This run uses the IHP SG13G2 PDK with a modified .lib file. The gates' delay, capacitance and power values were changed, so the results differ from those of the original IHP SG13G2. The other PDK files (.lef, .gds, wire RC) are unchanged.

File: config.mk
export PLATFORM = ihp-sg13g2
export DESIGN_NAME = fpu_to_int
export DESIGN_NICKNAME = d
export VERILOG_FILES = /design/src/rtl/fpu_to_int.sv
export SDC_FILE = /design/constraint.sdc
export NUM_CORES = 1
export LEC_CHECK = 0
export BUFFER_PORTS_ARGS = -buffer_cell sg13g2_buf_4
export CAP_MARGIN = 20
export CORE_MARGIN = 18
export CORE_UTILIZATION = 25
export CTS_CLUSTER_DIAMETER = 30
export DETAILED_ROUTE_END_ITERATION = 7
export GPL_TIMING_DRIVEN = 0
export LIB_FILES = /design/modified/sg13g2_stdcell_typ_1p20V_25C.lib
export PLACE_DENSITY = 0.51
export SLEW_MARGIN = 10
export SYNTH_ARGS = -nofsm -noshare
export SYNTH_HDL_FRONTEND = slang
export SYNTH_SLANG_ARGS = --single-unit
File: constraint.sdc
create_clock -name clock100KHz -period 1.22 [get_ports clock100KHz]
set_input_delay 0.244 -clock clock100KHz [delete_from_list [all_inputs] [get_ports clock100KHz]]
set_output_delay 0.244 -clock clock100KHz [all_outputs]
set_load 0.01 [all_outputs]
File: src/rtl/fpu_to_int.sv
// Iterative float-to-int converter (sign, 6-bit exponent bias 31, 25-bit fraction).
// Define FPU2INT_ROUND_EN for round-to-nearest-even; default build truncates toward zero.
module fpu_to_int (
  input  logic        clock100KHz,
  input  logic        reset,
  input  logic        start,
  input  logic [31:0] op_in,
  output logic [31:0] data_out,
  output logic [3:0]  status_out,
  output logic        busy,
  output logic        done
);

  typedef enum logic [2:0] {IDLE, CLASSIFY, SHIFT, SIGN, DONE} state_t;
  typedef enum logic [3:0] {
    ST_EXACT     = 4'd0,
    ST_INEXACT   = 4'd1,
    ST_OVERFLOW  = 4'd2,
    ST_UNDERFLOW = 4'd3
  } status_t;

`ifdef FPU2INT_ROUND_EN
  localparam bit         ROUND_EN      = 1'b1;
  localparam logic [5:0] UNDERFLOW_EXP = 6'd30;  // k = -1 still rounds up to 1
`else
  localparam bit         ROUND_EN      = 1'b0;
  localparam logic [5:0] UNDERFLOW_EXP = 6'd31;
`endif

  // Exponent at which the 26-bit significand is already an integer (k = 25).
  localparam logic [5:0] ALIGN_EXP = 6'd56;

  state_t      state;
  logic [31:0] op_reg;
  logic [30:0] mag;
  logic [5:0]  n;
  logic        shift_left;
  logic        guard;
  logic        sticky;

  logic        sign;
  logic [5:0]  exponent;
  logic [24:0] frac;
  logic        is_zero;
  logic        is_overflow;
  logic        is_min_int;
  logic        is_underflow;
  logic        shift_left_c;
  logic [5:0]  shift_amt;
  logic        inexact;
  logic        round_up;
  logic [30:0] mag_rnd;
  logic [31:0] result;

  assign sign     = op_reg[31];
  assign exponent = op_reg[30:25];
  assign frac     = op_reg[24:0];

  always_comb begin
    is_zero      = (exponent == 6'd0) && (frac == 25'd0);
    is_overflow  = (exponent >= 6'd62);
    is_min_int   = sign && (exponent == 6'd62) && (frac == 25'd0);
    is_underflow = (exponent < UNDERFLOW_EXP);
    shift_left_c = (exponent > ALIGN_EXP);
    shift_amt    = shift_left_c ? (exponent - ALIGN_EXP) : (ALIGN_EXP - exponent);
  end

  always_comb begin
    inexact  = guard | sticky;
    round_up = ROUND_EN & guard & (sticky | mag[0]);
    mag_rnd  = mag + {30'd0, round_up};
    result   = sign ? (32'd0 - {1'b0, mag_rnd}) : {1'b0, mag_rnd};
  end

  // NOTE: every register in this block uses <= so all updates see pre-edge values.
  always_ff @(posedge clock100KHz) begin
    if (reset) begin
      state      <= IDLE;
      op_reg     <= '0;
      mag        <= '0;
      n          <= '0;
      shift_left <= 1'b0;
      guard      <= 1'b0;
      sticky     <= 1'b0;
      data_out   <= '0;
      status_out <= ST_EXACT;
      busy       <= 1'b0;
      done       <= 1'b0;
    end else begin
      case (state)
        IDLE: begin
          done <= 1'b0;
          if (start) begin
            op_reg <= op_in;
            busy   <= 1'b1;
            state  <= CLASSIFY;
          end
        end

        CLASSIFY: begin
          guard  <= 1'b0;
          sticky <= 1'b0;
          if (is_zero) begin
            data_out   <= '0;
            status_out <= ST_EXACT;
            done       <= 1'b1;
            state      <= DONE;
          end else if (is_overflow) begin
            data_out   <= sign ? 32'h8000_0000 : 32'h7FFF_FFFF;
            status_out <= is_min_int ? ST_EXACT : ST_OVERFLOW;
            done       <= 1'b1;
            state      <= DONE;
          end else if (is_underflow) begin
            data_out   <= '0;
            status_out <= ST_UNDERFLOW;
            done       <= 1'b1;
            state      <= DONE;
          end else begin
            mag        <= {5'd0, 1'b1, frac};
            n          <= shift_amt;
            shift_left <= shift_left_c;
            state      <= (shift_amt == 6'd0) ? SIGN : SHIFT;
          end
        end

        SHIFT: begin
          if (shift_left) begin
            mag <= {mag[29:0], 1'b0};
          end else begin
            mag    <= {1'b0, mag[30:1]};
            guard  <= mag[0];
            sticky <= sticky | guard;
          end
          n <= n - 6'd1;
          if (n == 6'd1) state <= SIGN;
        end

        SIGN: begin
          data_out <= result;
          // Only a nonzero input reaches here, so a zero magnitude means it rounded away.
          if (mag_rnd == 31'd0)  status_out <= ST_UNDERFLOW;
          else if (inexact)      status_out <= ST_INEXACT;
          else                   status_out <= ST_EXACT;
          done  <= 1'b1;
          state <= DONE;
        end

        DONE: begin
          done  <= 1'b0;
          busy  <= 1'b0;
          state <= IDLE;
        end

        default: begin
          done  <= 1'b0;
          busy  <= 1'b0;
          state <= IDLE;
        end
      endcase
    end
  end

endmodule
File: ihp-sg13g2_excerpts/config.mk
# Excerpt of ihp-sg13g2/config.mk
# A value set with ?= is a default, which the design's own settings replace.
export DONT_USE_CELLS += \
sg13g2_lgcp_1 \
sg13g2_sighold \
sg13g2_slgcp_1 \
sg13g2_dfrbp_2
export IO_PLACER_V ?= Metal2
export IO_PLACER_H ?= Metal3
export MIN_ROUTING_LAYER    ?= Metal2
export MAX_ROUTING_LAYER    ?= Metal5
File: ihp-sg13g2_excerpts/tech.lef
# Excerpt of ihp-sg13g2/lef/sg13g2_tech.lef
LAYER Metal2
  TYPE ROUTING ;
  DIRECTION VERTICAL ;
  PITCH 0.48 ;
  WIDTH 0.20 ;
END Metal2
LAYER Metal3
  TYPE ROUTING ;
  DIRECTION HORIZONTAL ;
  PITCH 0.42 ;
  WIDTH 0.20 ;
END Metal3
LAYER Metal4
  TYPE ROUTING ;
  DIRECTION VERTICAL ;
  PITCH 0.48 ;
  WIDTH 0.20 ;
END Metal4
LAYER Metal5
  TYPE ROUTING ;
  DIRECTION HORIZONTAL ;
  PITCH 0.42 ;
  WIDTH 0.20 ;
END Metal5
# Excerpt of ihp-sg13g2/lef/sg13g2_stdcell.lef
SITE CoreSite
  CLASS CORE ;
  SIZE 0.48 BY 3.78 ;
END CoreSite
File: ihp-sg13g2_excerpts/setRC.tcl
# Excerpt of ihp-sg13g2/setRC.tcl
# Resistance in kohm and capacitance in pF, per um of wire. Final timing uses extracted values instead.
set_layer_rc -layer Metal2 -resistance 2.53519E-03 -capacitance 1.69121E-04
set_layer_rc -layer Metal3 -resistance 1.54329E-03 -capacitance 1.82832E-04
set_layer_rc -layer Metal4 -resistance 6.31424E-04 -capacitance 1.66454E-04
set_layer_rc -layer Metal5 -resistance 6.84051E-04 -capacitance 8.57431E-05
set_wire_rc -signal -resistance 2.07259E-03 -capacitance 1.73072E-04
set_wire_rc -clock -resistance 2.48603E-03 -capacitance 1.44812E-04
File: ihp-sg13g2_excerpts/modified/cells.lib
/* modified .lib: these are not the original PDK's values */
/* An excerpt, not the whole library; the values are the modified ones that the flow read. Cells:
   for some kinds of gate, the type with the most total area after synthesis (run 1). Some cells of
   the worst setup path after layout (run 1) are included. Some of that path's arcs have their delay
   table, with only the index points near the path's slews and loads. Where several tables fit an
   arc's edges, the slowest sets its delay; tables that set no delay on this path are left out. The
   other tables are samples, cut to their first index points. Everything else is left out. */
/* /design/modified/sg13g2_stdcell_typ_1p20V_25C.lib (modified) */
library (sg13g2_stdcell_typ_1p20V_25C) {
  delay_model : table_lookup;
  capacitive_load_unit (1,pf);
  leakage_power_unit : "1pW";
  time_unit : "1ns";
  voltage_unit : "1V";
  nom_voltage : 1.2;
  power_lut_template (POWER_7x7ds1) {
    variable_1 : input_transition_time;
    variable_2 : total_output_net_capacitance;
  }
  lu_table_template (TIMING_DELAY_7x7ds1) {
    variable_1 : input_net_transition;
    variable_2 : total_output_net_capacitance;
  }
  power_lut_template (passive_POWER_7x1ds1) {
    variable_1 : input_transition_time;
  }
  cell (sg13g2_a21oi_1) {
    area : 9.072;
    cell_leakage_power : 53.8042;
    pin (Y) {
      direction : "output";
      function : "!((A1*A2)+B1)";
      timing () {
        related_pin : "A1";
        timing_sense : negative_unate;
        timing_type : combinational;
        cell_rise (TIMING_DELAY_7x7ds1) {
          index_1 ("0.0186, 0.0966, 0.174");
          index_2 ("0.001, 0.0234, 0.039");
          values ( \
            "0.0295534, 0.112583, 0.169304", \
            "0.0457681, 0.133032, 0.19002", \
            "0.0546441, 0.150225, 0.207938" \
          );
        }
      }
      internal_power () {
        related_pin : "B1";
        rise_power (POWER_7x7ds1) {
          index_1 ("0.0186, 0.0966");
          index_2 ("0.001, 0.0234, 0.039");
          values ( \
            "0.00145515, 0.00174549, 0.00171871", \
            "0.00141658, 0.00158401, 0.00161517" \
          );
        }
      }
    }
    pin (A1) {
      direction : "input";
      capacitance : 0.00355643;
      rise_capacitance : 0.00352339;
      fall_capacitance : 0.00358947;
    }
    pin (A2) {
      direction : "input";
      capacitance : 0.0035984;
      rise_capacitance : 0.00365307;
      fall_capacitance : 0.00354373;
    }
    pin (B1) {
      direction : "input";
      capacitance : 0.00339638;
      rise_capacitance : 0.00347958;
      fall_capacitance : 0.00331319;
    }
  }
  cell (sg13g2_and2_1) {
    area : 9.072;
    cell_leakage_power : 89.4465;
    pin (X) {
      direction : "output";
      function : "(A*B)";
    }
    pin (A) {
      direction : "input";
      capacitance : 0.0030765;
      rise_capacitance : 0.00307869;
      fall_capacitance : 0.0030743;
    }
    pin (B) {
      direction : "input";
      capacitance : 0.00306871;
      rise_capacitance : 0.00313329;
      fall_capacitance : 0.00300412;
    }
  }
  cell (sg13g2_and4_1) {
    area : 14.5152;
    pin (X) {
      direction : "output";
      function : "(A*B*C*D)";
      timing () {
        related_pin : "C";
        timing_sense : positive_unate;
        timing_type : combinational;
        cell_rise (TIMING_DELAY_7x7ds1) {
          index_1 ("0.0186, 0.0966, 0.174");
          index_2 ("0.001, 0.0234");
          values ( \
            "0.146531, 0.236403", \
            "0.177104, 0.267288", \
            "0.200406, 0.29183" \
          );
        }
      }
    }
    pin (A) {
      direction : "input";
      capacitance : 0.00286742;
      rise_capacitance : 0.00285124;
      fall_capacitance : 0.0028836;
    }
    pin (B) {
      direction : "input";
      capacitance : 0.00301991;
      rise_capacitance : 0.00306161;
      fall_capacitance : 0.00297819;
    }
    pin (C) {
      direction : "input";
      capacitance : 0.00301434;
      rise_capacitance : 0.00306731;
      fall_capacitance : 0.00296137;
    }
    pin (D) {
      direction : "input";
      capacitance : 0.00302397;
      rise_capacitance : 0.00308837;
      fall_capacitance : 0.00295956;
    }
  }
  cell (sg13g2_buf_1) {
    area : 7.2576;
    cell_leakage_power : 76.1187;
    pin (X) {
      direction : "output";
      function : "A";
    }
    pin (A) {
      direction : "input";
      capacitance : 0.00251236;
      rise_capacitance : 0.00254493;
      fall_capacitance : 0.0024798;
    }
  }
  cell (sg13g2_buf_16) {
    area : 45.36;
    pin (X) {
      direction : "output";
      function : "A";
      timing () {
        related_pin : "A";
        timing_sense : positive_unate;
        timing_type : combinational;
        cell_rise (TIMING_DELAY_7x7ds1) {
          index_1 ("0.0186, 0.0966, 0.174");
          index_2 ("0.001, 0.3744, 0.624");
          values ( \
            "0.0402981, 0.0935582, 0.125282", \
            "0.0673992, 0.121519, 0.153176", \
            "0.0849787, 0.14055, 0.172066" \
          );
        }
      }
    }
    pin (A) {
      direction : "input";
      capacitance : 0.0189254;
      rise_capacitance : 0.0192427;
      fall_capacitance : 0.018608;
    }
  }
  cell (sg13g2_dfrbpq_1) {
    area : 48.9888;
    cell_leakage_power : 321.625;
    pin (Q) {
      direction : "output";
      function : "IQ";
    }
    pin (CLK) {
      direction : "input";
      capacitance : 0.00301895;
      rise_capacitance : 0.00323659;
      fall_capacitance : 0.00276504;
      internal_power () {
        rise_power (passive_POWER_7x1ds1) {
          index_1 ("0.0186, 0.0966, 0.174");
          values ( \
            "0.0102735, 0.00991427, 0.00993882" \
          );
        }
      }
    }
    pin (D) {
      direction : "input";
      capacitance : 0.00154739;
      rise_capacitance : 0.00153639;
      fall_capacitance : 0.00155839;
    }
    pin (RESET_B) {
      direction : "input";
      capacitance : 0.00554446;
      rise_capacitance : 0.00555528;
      fall_capacitance : 0.00553543;
    }
    ff (IQ,IQN) {
      clear : "RESET_B'";
      clocked_on : "CLK";
      next_state : "D";
    }
  }
  cell (sg13g2_dfrbpq_2) {
    area : 50.8032;
    pin (Q) {
      direction : "output";
      function : "IQ";
      timing () {
        related_pin : "CLK";
        timing_sense : non_unate;
        timing_type : rising_edge;
        cell_rise (TIMING_DELAY_7x7ds1) {
          index_1 ("0.0186, 0.0966");
          index_2 ("0.001, 0.0468");
          values ( \
            "0.12226, 0.174649", \
            "0.14967, 0.202053" \
          );
        }
      }
    }
    pin (CLK) {
      direction : "input";
      capacitance : 0.00302918;
      rise_capacitance : 0.00324719;
      fall_capacitance : 0.00277482;
    }
    pin (D) {
      direction : "input";
      capacitance : 0.00155138;
      rise_capacitance : 0.00154053;
      fall_capacitance : 0.00156223;
    }
    pin (RESET_B) {
      direction : "input";
      capacitance : 0.00559248;
      rise_capacitance : 0.00560378;
      fall_capacitance : 0.00558308;
    }
    ff (IQ,IQN) {
      clear : "RESET_B'";
      clocked_on : "CLK";
      next_state : "D";
    }
  }
  cell (sg13g2_inv_1) {
    area : 5.4432;
    cell_leakage_power : 52.2927;
    pin (Y) {
      direction : "output";
      function : "!(A)";
      timing () {
        related_pin : "A";
        timing_sense : negative_unate;
        timing_type : combinational;
        cell_rise (TIMING_DELAY_7x7ds1) {
          index_1 ("0.0186, 0.0966, 0.174");
          index_2 ("0.001, 0.0234, 0.039");
          values ( \
            "0.0164518, 0.0679175, 0.10251", \
            "0.0318667, 0.101903, 0.137874", \
            "0.0395674, 0.128824, 0.16899" \
          );
        }
      }
    }
    pin (A) {
      direction : "input";
      capacitance : 0.00321154;
      rise_capacitance : 0.0032695;
      fall_capacitance : 0.0031536;
    }
  }
  cell (sg13g2_mux2_1) {
    area : 18.144;
    cell_leakage_power : 123.169;
    pin (X) {
      direction : "output";
      function : "(!S*A0)+(S*A1)";
      timing () {
        related_pin : "S";
        timing_sense : negative_unate;
        timing_type : combinational;
        when : "(A0 * !A1)";
        cell_fall (TIMING_DELAY_7x7ds1) {
          index_1 ("0.0186, 0.0966");
          index_2 ("0.001, 0.0234, 0.039");
          values ( \
            "0.126132, 0.186262, 0.219138", \
            "0.156513, 0.216577, 0.249564" \
          );
        }
      }
    }
    pin (A0) {
      direction : "input";
      capacitance : 0.00258591;
      rise_capacitance : 0.0026254;
      fall_capacitance : 0.00254641;
    }
    pin (A1) {
      direction : "input";
      capacitance : 0.00268269;
      rise_capacitance : 0.00272202;
      fall_capacitance : 0.00264336;
    }
    pin (S) {
      direction : "input";
      capacitance : 0.00469679;
      rise_capacitance : 0.00473983;
      fall_capacitance : 0.00465375;
    }
  }
  cell (sg13g2_mux2_2) {
    area : 19.9584;
    pin (X) {
      direction : "output";
      function : "(!S*A0)+(S*A1)";
      timing () {
        related_pin : "S";
        timing_sense : positive_unate;
        timing_type : combinational;
        when : "(!A0 * A1)";
        cell_rise (TIMING_DELAY_7x7ds1) {
          index_1 ("0.0186, 0.0966, 0.174");
          index_2 ("0.001, 0.0468, 0.078");
          values ( \
            "0.0843758, 0.155055, 0.195169", \
            "0.115596, 0.186802, 0.226927", \
            "0.139006, 0.21154, 0.251803" \
          );
        }
      }
    }
    pin (A0) {
      direction : "input";
      capacitance : 0.00257803;
      rise_capacitance : 0.00261474;
      fall_capacitance : 0.00254132;
    }
    pin (A1) {
      direction : "input";
      capacitance : 0.002674;
      rise_capacitance : 0.00271084;
      fall_capacitance : 0.00263716;
    }
    pin (S) {
      direction : "input";
      capacitance : 0.00468923;
      rise_capacitance : 0.0047324;
      fall_capacitance : 0.00464605;
    }
  }
  cell (sg13g2_nand2_1) {
    area : 7.2576;
    cell_leakage_power : 60.9342;
    pin (Y) {
      direction : "output";
      function : "!(A*B)";
      timing () {
        related_pin : "A";
        timing_sense : negative_unate;
        timing_type : combinational;
        cell_rise (TIMING_DELAY_7x7ds1) {
          index_1 ("0.0186, 0.0966");
          index_2 ("0.001, 0.0234, 0.039");
          values ( \
            "0.0143123, 0.054722, 0.0819605", \
            "0.0275345, 0.0815932, 0.109803" \
          );
        }
      }
      internal_power () {
        related_pin : "B";
        rise_power (POWER_7x7ds1) {
          index_1 ("0.0186, 0.0966, 0.174");
          index_2 ("0.001, 0.0234");
          values ( \
            "0.00122762, 0.00132047", \
            "0.00113161, 0.0012348", \
            "0.00120483, 0.00119599" \
          );
        }
      }
    }
    pin (A) {
      direction : "input";
      capacitance : 0.00256848;
      rise_capacitance : 0.0026056;
      fall_capacitance : 0.00253136;
    }
    pin (B) {
      direction : "input";
      capacitance : 0.00265053;
      rise_capacitance : 0.00275547;
      fall_capacitance : 0.00254558;
    }
  }
  cell (sg13g2_nor2_1) {
    area : 7.2576;
    cell_leakage_power : 67.9973;
    pin (Y) {
      direction : "output";
      function : "!(A+B)";
      timing () {
        related_pin : "B";
        timing_sense : negative_unate;
        timing_type : combinational;
        cell_fall (TIMING_DELAY_7x7ds1) {
          index_1 ("0.0966, 0.174");
          index_2 ("0.001, 0.0234");
          values ( \
            "0.0518358, 0.143737", \
            "0.0654523, 0.184988" \
          );
        }
      }
    }
    pin (A) {
      direction : "input";
      capacitance : 0.00316231;
      rise_capacitance : 0.00313267;
      fall_capacitance : 0.00319195;
    }
    pin (B) {
      direction : "input";
      capacitance : 0.00303582;
      rise_capacitance : 0.00311248;
      fall_capacitance : 0.00295915;
    }
  }
  cell (sg13g2_o21ai_1) {
    area : 9.072;
    cell_leakage_power : 54.4552;
    pin (Y) {
      direction : "output";
      function : "!((A1+A2)*B1)";
      timing () {
        related_pin : "A2";
        timing_sense : negative_unate;
        timing_type : combinational;
        cell_rise (TIMING_DELAY_7x7ds1) {
          index_1 ("0.0186, 0.0966");
          index_2 ("0.001, 0.0234");
          values ( \
            "0.0701806, 0.259637", \
            "0.105477, 0.30239" \
          );
        }
      }
    }
    pin (A1) {
      direction : "input";
      capacitance : 0.00394471;
      rise_capacitance : 0.00405309;
      fall_capacitance : 0.00383634;
    }
    pin (A2) {
      direction : "input";
      capacitance : 0.0039085;
      rise_capacitance : 0.00412722;
      fall_capacitance : 0.00368978;
    }
    pin (B1) {
      direction : "input";
      capacitance : 0.00375527;
      rise_capacitance : 0.00386056;
      fall_capacitance : 0.00364998;
    }
  }
  cell (sg13g2_or3_1) {
    area : 12.7008;
    cell_leakage_power : 60.9615;
    pin (X) {
      direction : "output";
      function : "(A+B+C)";
      timing () {
        related_pin : "A";
        timing_sense : positive_unate;
        timing_type : combinational;
        cell_rise (TIMING_DELAY_7x7ds1) {
          index_1 ("0.0186, 0.0966, 0.174");
          index_2 ("0.001, 0.0234");
          values ( \
            "0.0432528, 0.088572", \
            "0.0706461, 0.11623", \
            "0.0892701, 0.135585" \
          );
        }
      }
    }
    pin (A) {
      direction : "input";
      capacitance : 0.00282771;
      rise_capacitance : 0.00283924;
      fall_capacitance : 0.00281619;
    }
    pin (B) {
      direction : "input";
      capacitance : 0.00275512;
      rise_capacitance : 0.00279517;
      fall_capacitance : 0.00271506;
    }
    pin (C) {
      direction : "input";
      capacitance : 0.00261936;
      rise_capacitance : 0.00272434;
      fall_capacitance : 0.00251439;
    }
  }
  cell (sg13g2_tiehi) {
    area : 7.2576;
    cell_leakage_power : 30.1944;
    pin (L_HI) {
      direction : "output";
      function : "1";
    }
  }
  cell (sg13g2_xnor2_1) {
    area : 14.5152;
    cell_leakage_power : 138.285;
    pin (Y) {
      direction : "output";
      function : "!(A^B)";
      timing () {
        related_pin : "A";
        timing_sense : non_unate;
        timing_type : combinational;
        cell_rise (TIMING_DELAY_7x7ds1) {
          index_1 ("0.0186, 0.0966");
          index_2 ("0.001, 0.0234");
          values ( \
            "0.0359014, 0.123034", \
            "0.0540789, 0.144265" \
          );
        }
      }
    }
    pin (A) {
      direction : "input";
      capacitance : 0.0053407;
      rise_capacitance : 0.00537223;
      fall_capacitance : 0.00530917;
    }
    pin (B) {
      direction : "input";
      capacitance : 0.00483389;
      rise_capacitance : 0.00485413;
      fall_capacitance : 0.00481366;
    }
  }
}
(results with the modified .lib)
* The excerpt's cells in the synthesized netlist (run 1) *
instances and area
  cell type                      number  area of all instances (um^2)
  dfrbpq_1                       111     5,437.8
  a21oi_1                        114     1,034.2
  nand2_1                        122     885.4
  o21ai_1                        72      653.2
  mux2_1                         32      580.6
  buf_1                          64      464.5
  nor2_1                         59      428.2
  and2_1                         25      226.8
  buf_16                         4       181.4
  xnor2_1                        11      159.7
  inv_1                          17      92.5
  or3_1                          5       63.5
  and4_1                         3       43.5
  tiehi                          1       7.3
  types not in the excerpt (24)  163     1,921.0
  total                          803     12,179.7

* Cell delays on the worst setup path of the routed design (run 1) *
Loads are pin plus wire capacitance. Wire resistance can move a delay away from a plain table lookup.

launch
  path type = register to register
  clock arrival at the launching flip-flop = 0.2181 ns

arc by arc
  cell type  arc       edges         wire delay to the input (ns)  slew at the input (ns)  fanout  load capacitance (pF)  arc delay (ns)
  dfrbpq_2   CLK to Q  rise to rise  0.0000                        0.0207                  5       0.0292                 0.1549
  and4_1     C to X    rise to rise  0.0006                        0.0513                  2       0.0097                 0.1944
  mux2_2     S to X    rise to rise  0.0001                        0.0676                  2       0.0134                 0.1231
  nor2b_2    B_N to Y  rise to rise  0.0002                        0.0432                  2       0.0178                 0.1681
  buf_8      A to X    rise to rise  0.0002                        0.1256                  2       0.0356                 0.0839
  buf_16     A to X    rise to rise  0.0007                        0.0250                  2       0.0322                 0.0468
  buf_16     A to X    rise to rise  0.0009                        0.0159                  5       0.0362                 0.0442
  mux2_1     S to X    rise to fall  0.0005                        0.0162                  1       0.0041                 0.1334
  o21ai_1    A2 to Y   fall to rise  0.0000                        0.0363                  1       0.0045                 0.1082
  nor2_1     B to Y    rise to fall  0.0000                        0.0975                  1       0.0064                 0.0741

at the end point
  arrival time = 1.3525 ns
  required time = 1.3423 ns
  path slack = -0.0102 ns

(results with the modified .lib)
==> results.py, run 1 <==
metrics = {
    "critical_path": {
        "path_cells": "and4_1 -> mux2_2 -> nor2b_2 -> buf_8 -> buf_16 -> buf_16 -> mux2_1 -> o21ai_1 -> nor2_1",
        "slowest_stage": "and4_1",
        "cp-end-kind": "flip-flop",
        "crit_path_max_incr_delay_ns": 0.19,
        "crit_fanout": 5,
        "cpMostUsedCell": "buf_16",
        "crit_type": "reg2reg",
        "arrival_ns": 1.35,
        "start_kind": "flip-flop",
        "required_ns": 1.34,
    },
    "clock_network": {
        "cts.htree.levels": 4,
        "ctsRootBufferMaster": "buf_8",
        "clk_latency_ns": 0.22,
        "cts.sinks": 111,
        "cts.path.max_buffers": 2,
        "tritoncts": "built",
        "cts_made_buffers": 17,
        "cts.clk_slew.worst_paths_ns": 0.02,
    },
    "timing": {
        "rsz0062_at_grt": "yes",
        "setup_viol": 5,
        "slew_headroom": 0.873,
        "min_period_ns": 1.23,
        "drv_fanout": 1,
        "max_slew.worst_pin.slew_ns": 0.317,
        "finalClockSkew_ns": 0.00461,
        "drv_slew": 0,
        "setup_ws_ns": -0.0102,
        "hold_violations": 0,
        "layout_worst_path_cycle_share": 1.01,
        "max_freq_mhz": 813,
    },
    "detailed_routing": {
        "wl_metal2_um": 14500,
        "drc_errors": 0,
        "num_vias": 6404,
        "viasPerCell": 5.80,
        "post_drt_wl_per_cell_um": 28.1,
        "routed_wl_um": 31100,
        "route.metal4.wl_um": 1130,
        "drt_iter0_drc": 264,
        "drtPass1Iterations": 4,
        "antenna_left": 0,
        "metal3RoutedLength_um": 15400,
    },
    "grt": {
        "grt_pass1_vias": 6702,
        "antenna_found_initial": 0,
        "grt_usage": 0.0633,
        "grt_max_degree": 17,
        "grt_util_metal4": 0.00277,
        "gr-total-overflow": 0,
        "grt_util_metal2": 0.140,
        "grt_pass1_wl_um": 47000,
        "metal3_usage": 0.113,
        "busiest_layer": "Metal2",
    },
    "synth": {
        "avgSynthCellArea_um2": 15.2,
        "syn_inst": 803,
        "synth_ff_type": "dfrbpq_1",
        "ys_types": 38,
        "yosysWarnings": 1,
        "synth_seq_cells": 111,
        "yosysSeqAreaShare": 0.446,
        "synth_area_um2": 12200,
    },
    "power_and_ir_drop": {
        "power_leakage_nw": 1130,
        "p_per_area_nw_per_um2": 520,
        "peakVddDrop_mv": 8.14,
        "total_power_mw": 8.23,
    },
    "floorplan": {
        "core_um2": 48300,
        "die_w_um": 257,
        "ios": 73,
        "chipHeight_um": 257,
        "die_area_um2": 65900,
        "taps": 0,
        "rows": 58,
        "initial_core_util": 0.252,
    },
    "place": {
        "dp_hpwl_um": 24300,
        "gp_congestion": 0.477,
        "portBuffers": 69,
        "dpl_cell_area_um2": 14400,
    },
    "run_status": {
        "violations": "fanout limit, setup timing",
        "status": "finished with violations",
    },
    "worst_hold_path": {
        "hp-class": "in2reg",
    },
    "finish": {
        "final_nets": 1128,
        "design_area_um2": 15800,
        "syn_to_final_growth_pct": 30.0,
        "antenna_cells": 0,
        "drive_above_1_share": 0.160,
        "fillerInstances": 3221,
    },
    "run": {
        "maxCapViolCount": 0,
    },
}
==> what timing repair did <==
item / in CTS / in global routing
gates resized for setup: 49 / 38
pin swaps: 14 / 22
hold buffers: 0 / 0
setup buffers: 18 / 25
setup endpoints to repair: 79 / 65
==> path summary, 6_finish.rpt <==
path,from,endpoint,slack [ns],cells past startpoint
setup reg to reg,op_reg[27]$_SDFFE_PP0P_,mag[22]$_SDFFE_PP0P_,-0.01,9
hold reg to reg,data_out[26]$_SDFFE_PP0P_,data_out[26]$_SDFFE_PP0P_,0.21,2
hold / removal,op_in[12],op_reg[12]$_SDFFE_PP0P_,0.13,3
setup / recovery,op_reg[27]$_SDFFE_PP0P_,mag[22]$_SDFFE_PP0P_,-0.01,9
==> synthesized netlist by cell type (2+ instances only) <==
| master | number | area [um^2] |
|---|---|---|
| and3_1 | 2 | 25.4 |
| o21ai_1 | 72 | 653 |
| buf_16 | 4 | 181 |
| nor2b_1 | 16 | 145 |
| nor4_1 | 15 | 163 |
| a21oi_1 | 114 | 1030 |
| nand2b_1 | 4 | 36.3 |
| nand3_1 | 21 | 191 |
| buf_2 | 6 | 54.4 |
| xnor2_1 | 11 | 160 |
| nor2_1 | 59 | 428 |
| a21o_1 | 4 | 50.8 |
| xor2_1 | 8 | 116 |
| and4_1 | 3 | 43.5 |
| nor3_1 | 17 | 154 |
| and2_1 | 25 | 227 |
| nand3b_1 | 9 | 114 |
| nor4_2 | 3 | 65.3 |
| a221oi_1 | 9 | 131 |
| or4_1 | 2 | 29.0 |
| and3_2 | 2 | 25.4 |
| nand4_1 | 11 | 120 |
| or2_1 | 5 | 45.4 |
| buf_8 | 10 | 236 |
| or3_1 | 5 | 63.5 |
| inv_1 | 17 | 92.5 |
| dfrbpq_1 | 111 | 5440 |
| buf_1 | 64 | 464 |
| a22oi_1 | 11 | 119 |
| nand2_1 | 122 | 885 |
| nor2_2 | 3 | 32.7 |
| mux2_1 | 32 | 581 |
==> worst max-delay path: cells and delay by family, from the launching register on <==
kind | cells | cell delay [ns]
and+or+nand+nor | 3 | 0.43
DFF | 1 | 0.15
buffers and inverters | 3 | 0.17
muxes | 2 | 0.25
AOI/OAI and AO/OA | 1 | 0.11
==> per-layer routing <==
layer	up-vias	part of all wire
Metal5	-	0.0014
Metal4	5	0.036
Metal3	137	0.50
Metal2	2934	0.47
Metal1	3328	-
==> where the power goes <==
group          switching, mW  internal [mW]
registers             0.0970           4.80
logic                  0.579          0.315
clock network           1.17           1.27
total                   1.85           6.39
==> cell usage in the layout (no fill, tap or decap), types with 15 or more instances in the layout <==
cell,n
buf_1,141
nand2_1,120
a21oi_1,111
tiehi,111
dfrbpq_1,97
buf_4,74
o21ai_1,72
nor2_1,58
mux2_1,31
and2_1,24
buf_16,21
nand3_1,21
buf_2,20
buf_8,18
inv_1,18
nor3_1,15
==> stage by stage <==
stage / setup WS, ns / TNS, ns / hold WS [ns] / std cells / utilization
finish: -0.0102 / -0.0315 / 0.134 / 1105 / 0.328
global route: -0.0710 / -0.790 / 0.105 / 1105 / 0.328
CTS: -0.0285 / -0.229 / 0.116 / 1085 / 0.323
detailed placement: -0.539 / -16.54 / 0.206 / 1042 / 0.299
global placement: -0.258 / -6.89 / 0.204 / 983 / 0.290
floorplan: -0.00995 / -0.0193 / 0.195 / 914 / -
==> layout make-up <==
type	count	area, um^2	area share
buffer	74	851	0.0537
clock inverter	1	5.44	0.000344
sequential	111	5460	0.345
clock buffer	30	844	0.0533
tie	113	820	0.0518
timing repair buffer	170	1960	0.124
multi-input combinational	589	5800	0.366
inverter	17	92.5	0.00584
==> cell families (layout without fill, tap and decap cells) <==
| group | count (synthesis) | in the layout | share of synthesized area |
|---|---|---|---|
| simple gates | 327 | 327 | 0.233 |
| compound gates | 211 | 211 | 0.164 |
| flops | 111 | 111 | 0.446 |
| buf+inv | 101 | 292 | 0.0845 |
| mux | 32 | 32 | 0.0477 |
| xor+xnor | 19 | 19 | 0.0226 |
| other cells | 2 | 113 | 0.00119 |
Power figures use the tool's default switching activity.
==> run 2, diff against run 1 <==
--- a/config.mk
+++ b/config.mk
@@ -8,12 +8,12 @@
 export BUFFER_PORTS_ARGS = -buffer_cell sg13g2_buf_4
 export CAP_MARGIN = 20
 export CORE_MARGIN = 18
-export CORE_UTILIZATION = 25
+export CORE_UTILIZATION = 54
 export CTS_CLUSTER_DIAMETER = 30
 export DETAILED_ROUTE_END_ITERATION = 7
 export GPL_TIMING_DRIVEN = 0
 export LIB_FILES = /design/modified/sg13g2_stdcell_typ_1p20V_25C.lib
-export PLACE_DENSITY = 0.51
+export PLACE_DENSITY = 0.87
 export SLEW_MARGIN = 10
 export SYNTH_ARGS = -nofsm -noshare
 export SYNTH_HDL_FRONTEND = slang
==> constraint.sdc (replaced) <==
create_clock -name clock100KHz -period 1.22 [get_ports clock100KHz]
set_input_delay 0.061 -clock clock100KHz [delete_from_list [all_inputs] [get_ports clock100KHz]]
set_output_delay 0.061 -clock clock100KHz [all_outputs]
set_load 0.01 [all_outputs]
(results with the modified .lib)
==> run 2 against run 1 <==
Compared with the run above: the flow still finishes with violations (fanout limit, setup timing); core utilization increased by 42 points; clock skew increased by 0.0017 ns; non-clock buffer count increased by 39; critical endpoint is now mag[16]$_SDFFE_PP0P_.
==> results.py, run 2 (synthesized netlist as in run 1, its figures left out) <==
metrics = {
    "critical_path": {
        "path_cells": "and4_1 -> mux2_2 -> nor2b_2 -> buf_8 -> buf_16 -> buf_8 -> mux2_1 -> o21ai_1 -> nor2_2",
        "slowest_stage": "and4_1",
        "arrival_ns": 1.43,
        "cp-end-kind": "flip-flop",
        "required_ns": 1.34,
        "crit_buf_inv": 3,
        "cp_top_family": "simple AND/OR/NAND/NOR gates",
        "cpMostUsedCell": "buf_8",
        "crit_fanout": 4,
        "crit_path_max_incr_delay_ns": 0.20,
        "start_kind": "flip-flop",
        "crit_type": "reg2reg",
        "r2r_slack_ns": -0.09,
    },
    "power_and_ir_drop": {
        "clkPwrFrac": 0.294,
        "power_leakage_nw": 284,
        "peakVddDrop_mv": 14.2,
        "seqPwrFrac": 0.588,
        "p_comb_frac": 0.118,
        "p_per_area_nw_per_um2": 502,
        "power_switching_mw": 1.90,
        "netSwitchingFraction": 0.228,
        "total_power_mw": 8.33,
        "p_int_mw": 6.43,
    },
    "detailed_routing": {
        "route.metal4.wl_um": 3370,
        "drtPass1Iterations": 5,
        "post_drt_wl_per_cell_um": 27.3,
        "metal3RoutedLength_um": 12700,
        "wl_metal2_um": 15100,
        "routed_wl_um": 31200,
        "antenna_left": 0,
        "drc_errors": 0,
        "num_vias": 7155,
        "viasPerCell": 6.25,
        "drt_iter0_drc": 658,
    },
    "finish": {
        "fin_cells": 1144,
        "syn_to_final_growth_pct": 36.2,
        "final_nets": 1167,
        "multi_input_area_um2": 5810,
        "antenna_cells": 0,
        "design_area_um2": 16600,
        "final_util": 0.751,
        "drive_above_1_share": 0.160,
        "mostFrequentLayoutCell": "buf_1",
        "seq_area_um2": 5460,
        "final_cell_mix": "buf_1, nand2_1, tiehi",
        "fillerInstances": 915,
    },
    "grt": {
        "grt_pass1_vias": 6889,
        "gr-total-overflow": 0,
        "grt_usage": 0.118,
        "grt_max_degree": 17,
        "grt_pass1_wl_um": 46800,
        "antenna_found_initial": 0,
    },
    "timing": {
        "setup_viol": 16,
        "layout_worst_path_cycle_share": 1.08,
        "drv_fanout": 1,
        "max_slew.worst_pin.slew_ns": 0.432,
        "hold_slack_ns": 0.170,
        "setup_tns_ns": -0.579,
        "finalClockSkew_ns": 0.00630,
        "min_period_ns": 1.31,
        "drv_slew": 0,
        "rsz0062_at_grt": "yes",
        "hold_violations": 0,
        "slew_headroom": 0.828,
        "max_freq_mhz": 762,
        "setup_ws_ns": -0.0928,
    },
    "place": {
        "gp_congestion": 0.487,
        "portBuffers": 69,
        "dp_hpwl_um": 21000,
        "dp_cells": 1042,
        "dp_worst_setup_slack_ns": -0.517,
        "dpl_cell_area_um2": 14400,
    },
    "floorplan": {
        "core_um2": 22100,
        "initial_core_util": 0.552,
        "die_w_um": 186,
        "rows": 39,
        "die_area_um2": 34700,
        "ios": 73,
        "chipHeight_um": 186,
        "taps": 0,
    },
    "clock_network": {
        "tritoncts": "built",
        "cts.htree.levels": 4,
        "ctsRootBufferMaster": "buf_8",
        "cts_made_buffers": 17,
        "cts.path.max_buffers": 2,
        "cts.sinks": 111,
        "cts.clk_slew.worst_paths_ns": 0.02,
        "clk_latency_ns": 0.22,
    },
    "run_status": {
        "status": "finished with violations",
        "violations": "fanout limit, setup timing",
    },
    "worst_hold_path": {
        "hp-class": "in2reg",
    },
    "run": {
        "maxCapViolCount": 0,
    },
}
## run 2: changes by cell type in the layout (fill, tap and decap cells not counted), sizes merged
cell	previous run	this run
buf	274	281
dlygate4sd3	0	32
## run 2: repair_timing
item                                    4_1_cts  5_1_grt
endpoints found under the setup margin       72       72
pin swaps                                    11       23
hold endpoints to repair                     32        0
hold buffers                                 32        0
setup buffers                                29       24
resized for setup                            44       51
## run 2: final cells by class
cell class / count / area share
multi-input combinational: 589 / 0.350
buffer: 74 / 0.0576
inverter: 17 / 0.00558
timing repair buffer: 209 / 0.157
tie: 113 / 0.0494
sequential: 111 / 0.329
clock inverter: 1 / 0.000328
clock buffer: 30 / 0.0509
## run 2: path summary, 6_finish.rpt
path,startpoint,end,depth (start not counted)
min,reset,data_out[27]$_SDFFE_PP0P_,4
min reg2reg,op_reg[14]$_SDFFE_PP0P_,op_reg[14]$_SDFFE_PP0P_,2
max,op_reg[27]$_SDFFE_PP0P_,mag[16]$_SDFFE_PP0P_,9
max reg2reg,op_reg[27]$_SDFFE_PP0P_,mag[16]$_SDFFE_PP0P_,9
## run 2: layer usage
metal | vias up | share of wire | GRT usage
Metal1 | 3396 | - | -
Metal2 | 3261 | 0.48 | 0.306
Metal3 | 488 | 0.41 | 0.172
Metal4 | 10 | 0.11 | 0.0103
Metal5 | - | 0.00099 | 0
## run 2: power groups by stage
stage               combinational (mW)  sequential [mW]  clock [mW]
floorplan                        0.484             4.90           0
global placement                 0.739             4.91           0
detailed placement               0.789             4.91           0
CTS                              0.890             4.89        2.46
global route                      1.08             4.91        2.61
finish                           0.986             4.90        2.45
## run 2: tightest hold or removal path, stage by stage
cell and delay (ns):
buf_1 0.10, nor2_2 0.13, a21oi_1 0.04, a22oi_1 0.03
==> run 3, diff against run 2 <==
--- a/config.mk
+++ b/config.mk
@@ -6,14 +6,13 @@
 export NUM_CORES = 1
 export LEC_CHECK = 0
 export BUFFER_PORTS_ARGS = -buffer_cell sg13g2_buf_4
-export CAP_MARGIN = 20
 export CORE_MARGIN = 18
 export CORE_UTILIZATION = 54
 export CTS_CLUSTER_DIAMETER = 30
 export DETAILED_ROUTE_END_ITERATION = 7
 export GPL_TIMING_DRIVEN = 0
 export LIB_FILES = /design/modified/sg13g2_stdcell_typ_1p20V_25C.lib
-export PLACE_DENSITY = 0.87
+export PLACE_DENSITY_LB_ADDON = 0.15
 export SLEW_MARGIN = 10
 export SYNTH_ARGS = -nofsm -noshare
 export SYNTH_HDL_FRONTEND = slang
(results with the modified .lib)
==> run 3 against run 2 <==
Compared with the run above: the run still ends with fanout limit, setup timing unresolved; via count shrank 5.8%; final area fell by 0.63%; power down 0.93%; clock-buffer cell count is the same; critical endpoint is now mag[22]$_SDFFE_PP0P_; largest cell class unchanged; highest routed layer unchanged.
==> results.py, run 3 (synthesized netlist as in run 1, its figures left out) <==
metrics = {
    "run_status": {
        "status": "finished with violations",
        "violations": "fanout limit, setup timing",
    },
    "timing": {
        "setup_ws_ns": -0.0465,
        "hold_violations": 0,
        "finalClockSkew_ns": 0.00243,
        "rsz0062_at_grt": "yes",
        "slew_headroom": 0.851,
        "max_slew.worst_pin.slew_ns": 0.372,
        "drv_slew": 0,
        "max_freq_mhz": 790,
        "min_period_ns": 1.27,
        "drv_fanout": 1,
        "setup_viol": 18,
        "layout_worst_path_cycle_share": 1.04,
    },
    "power_and_ir_drop": {
        "power_leakage_nw": 275,
        "power_switching_mw": 1.84,
        "p_comb_frac": 0.114,
        "netSwitchingFraction": 0.222,
        "peakVddDrop_mv": 8.15,
        "total_power_mw": 8.25,
        "p_per_area_nw_per_um2": 501,
        "seqPwrFrac": 0.593,
        "clkPwrFrac": 0.292,
        "p_int_mw": 6.42,
    },
    "detailed_routing": {
        "viasPerCell": 5.95,
        "routed_wl_um": 29000,
        "num_vias": 6740,
        "drtPass1Iterations": 4,
        "drc_errors": 0,
        "post_drt_wl_per_cell_um": 25.6,
        "antenna_left": 0,
        "drt_iter0_drc": 448,
    },
    "finish": {
        "final_nets": 1155,
        "syn_to_final_growth_pct": 35.3,
        "antenna_cells": 0,
        "final_cell_mix": "buf_1, nand2_1, tiehi",
        "fin_cells": 1132,
        "mostFrequentLayoutCell": "buf_1",
        "design_area_um2": 16500,
        "drive_above_1_share": 0.161,
    },
    "clock_network": {
        "cts.htree.levels": 4,
        "cts.sinks": 111,
        "ctsRootBufferMaster": "buf_8",
        "cts.path.max_buffers": 2,
        "cts.clk_slew.worst_paths_ns": 0.02,
        "tritoncts": "built",
        "clk_latency_ns": 0.22,
        "cts_made_buffers": 17,
    },
    "critical_path": {
        "arrival_ns": 1.39,
        "required_ns": 1.34,
        "crit_fanout": 8,
        "start_kind": "flip-flop",
        "cp-end-kind": "flip-flop",
        "crit_type": "reg2reg",
        "r2r_end": "mag[22]$_SDFFE_PP0P_",
        "r2r_start": "op_reg[30]$_SDFFE_PP0P_",
        "r2r_slack_ns": -0.05,
        "reg2regPathDepth": 11,
    },
    "floorplan": {
        "rows": 39,
        "chipHeight_um": 186,
        "taps": 0,
        "die_area_um2": 34700,
        "initial_core_util": 0.552,
        "ios": 73,
        "die_w_um": 186,
        "core_um2": 22100,
    },
    "grt": {
        "grt_max_degree": 17,
        "grt_pass1_wl_um": 45300,
        "antenna_found_initial": 0,
        "grt_usage": 0.114,
        "grt_pass1_vias": 6744,
        "gr-total-overflow": 0,
    },
    "worst_hold_path": {
        "hold_path_depth": 4,
        "whs_endpoint": "data_out[27]$_SDFFE_PP0P_",
        "hp-class": "in2reg",
        "min_from": "reset",
    },
    "place": {
        "dp_hpwl_um": 20900,
        "portBuffers": 69,
        "dpl_cell_area_um2": 14400,
        "dp_cells": 1042,
        "gp_congestion": 0.493,
    },
    "run": {
        "maxCapViolCount": 0,
    },
}
[run 3: layer usage]
layer / share of wire / wire (um) / vias to the layer above / GRT usage
Metal2: 0.52 / 15000 / 3082 / 0.292
Metal5: 0.00021 / 6 / - / 0
Metal1: - / - / 3380 / -
Metal3: 0.43 / 12300 / 276 / 0.173
Metal4: 0.056 / 1630 / 2 / 0.00389
[run 3: stage by stage]
step / utilization / TNS, ns / hold WS, ns / setup slack, ns
after floorplan: - / -0.0193 / 0.129 / -0.00995
after global placement: 0.634 / -4.65 / 0.174 / -0.221
after detailed placement: 0.653 / -15.15 / 0.174 / -0.490
after CTS: 0.736 / -0.0951 / 0.154 / -0.0275
after global routing: 0.747 / -2.03 / 0.180 / -0.121
final: 0.747 / -0.264 / 0.182 / -0.0465
[run 3: how the worst max path moves through the flow]
stage	startpoint	to	cells after the start
2_1_floorplan	mag[2]$_SDFFE_PP0P_	data_out[29]$_SDFFE_PP0P_	7
3_3_place_gp	mag[2]$_SDFFE_PP0P_	data_out[28]$_SDFFE_PP0P_	7
3_5_place_dp	op_reg[29]$_SDFFE_PP0P_	done$_SDFFE_PP0P_	13
4_1_cts	op_reg[29]$_SDFFE_PP0P_	mag[12]$_SDFFE_PP0P_	11
5_1_grt	op_reg[25]$_SDFFE_PP0P_	mag[9]$_SDFFE_PP0P_	8
6_report	op_reg[30]$_SDFFE_PP0P_	mag[22]$_SDFFE_PP0P_	11
[run 3: what timing repair did]
action	in CTS	in global routing
endpoints found under the setup margin	61	88
hold endpoints to repair	32	0
resized for setup	45	41
setup buffers	20	17
hold buffers	32	0
pin swaps	10	24
[run 3: area by class of cell]
| class | instances | area [um^2] |
|---|---|---|
| Buffer | 74 | 991 |
| Inverter | 17 | 92.5 |
| Sequential cell | 111 | 5460 |
| Tie cell | 113 | 820 |
| Clock buffer | 30 | 844 |
| Timing Repair Buffer | 197 | 2460 |
| Clock inverter | 1 | 5.44 |
| Fill cell | 1038 | 5590 |
| Multi-Input combinational cell | 589 | 5810 |
[run 3: power by group through the flow]
stage	clock, mW	combinational [mW]	sequential [mW]
3_5_place_dp	0	0.789	4.91
3_3_place_gp	0	0.746	4.91
2_1_floorplan	0	0.484	4.90
4_1_cts	2.45	0.884	4.89
5_1_grt	2.59	1.04	4.91
6_report	2.41	0.945	4.90
[run 3: critical path, cell delays in order (launching register included)]
cell and delay (ns):
dfrbpq_1 0.12, buf_1 0.07, buf_2 0.10, nor2b_1 0.10, mux2_2 0.12, nor2b_2 0.16
buf_8 0.08, buf_16 0.05, buf_16 0.05, mux2_1 0.14, o21ai_1 0.12, nor2_1 0.08
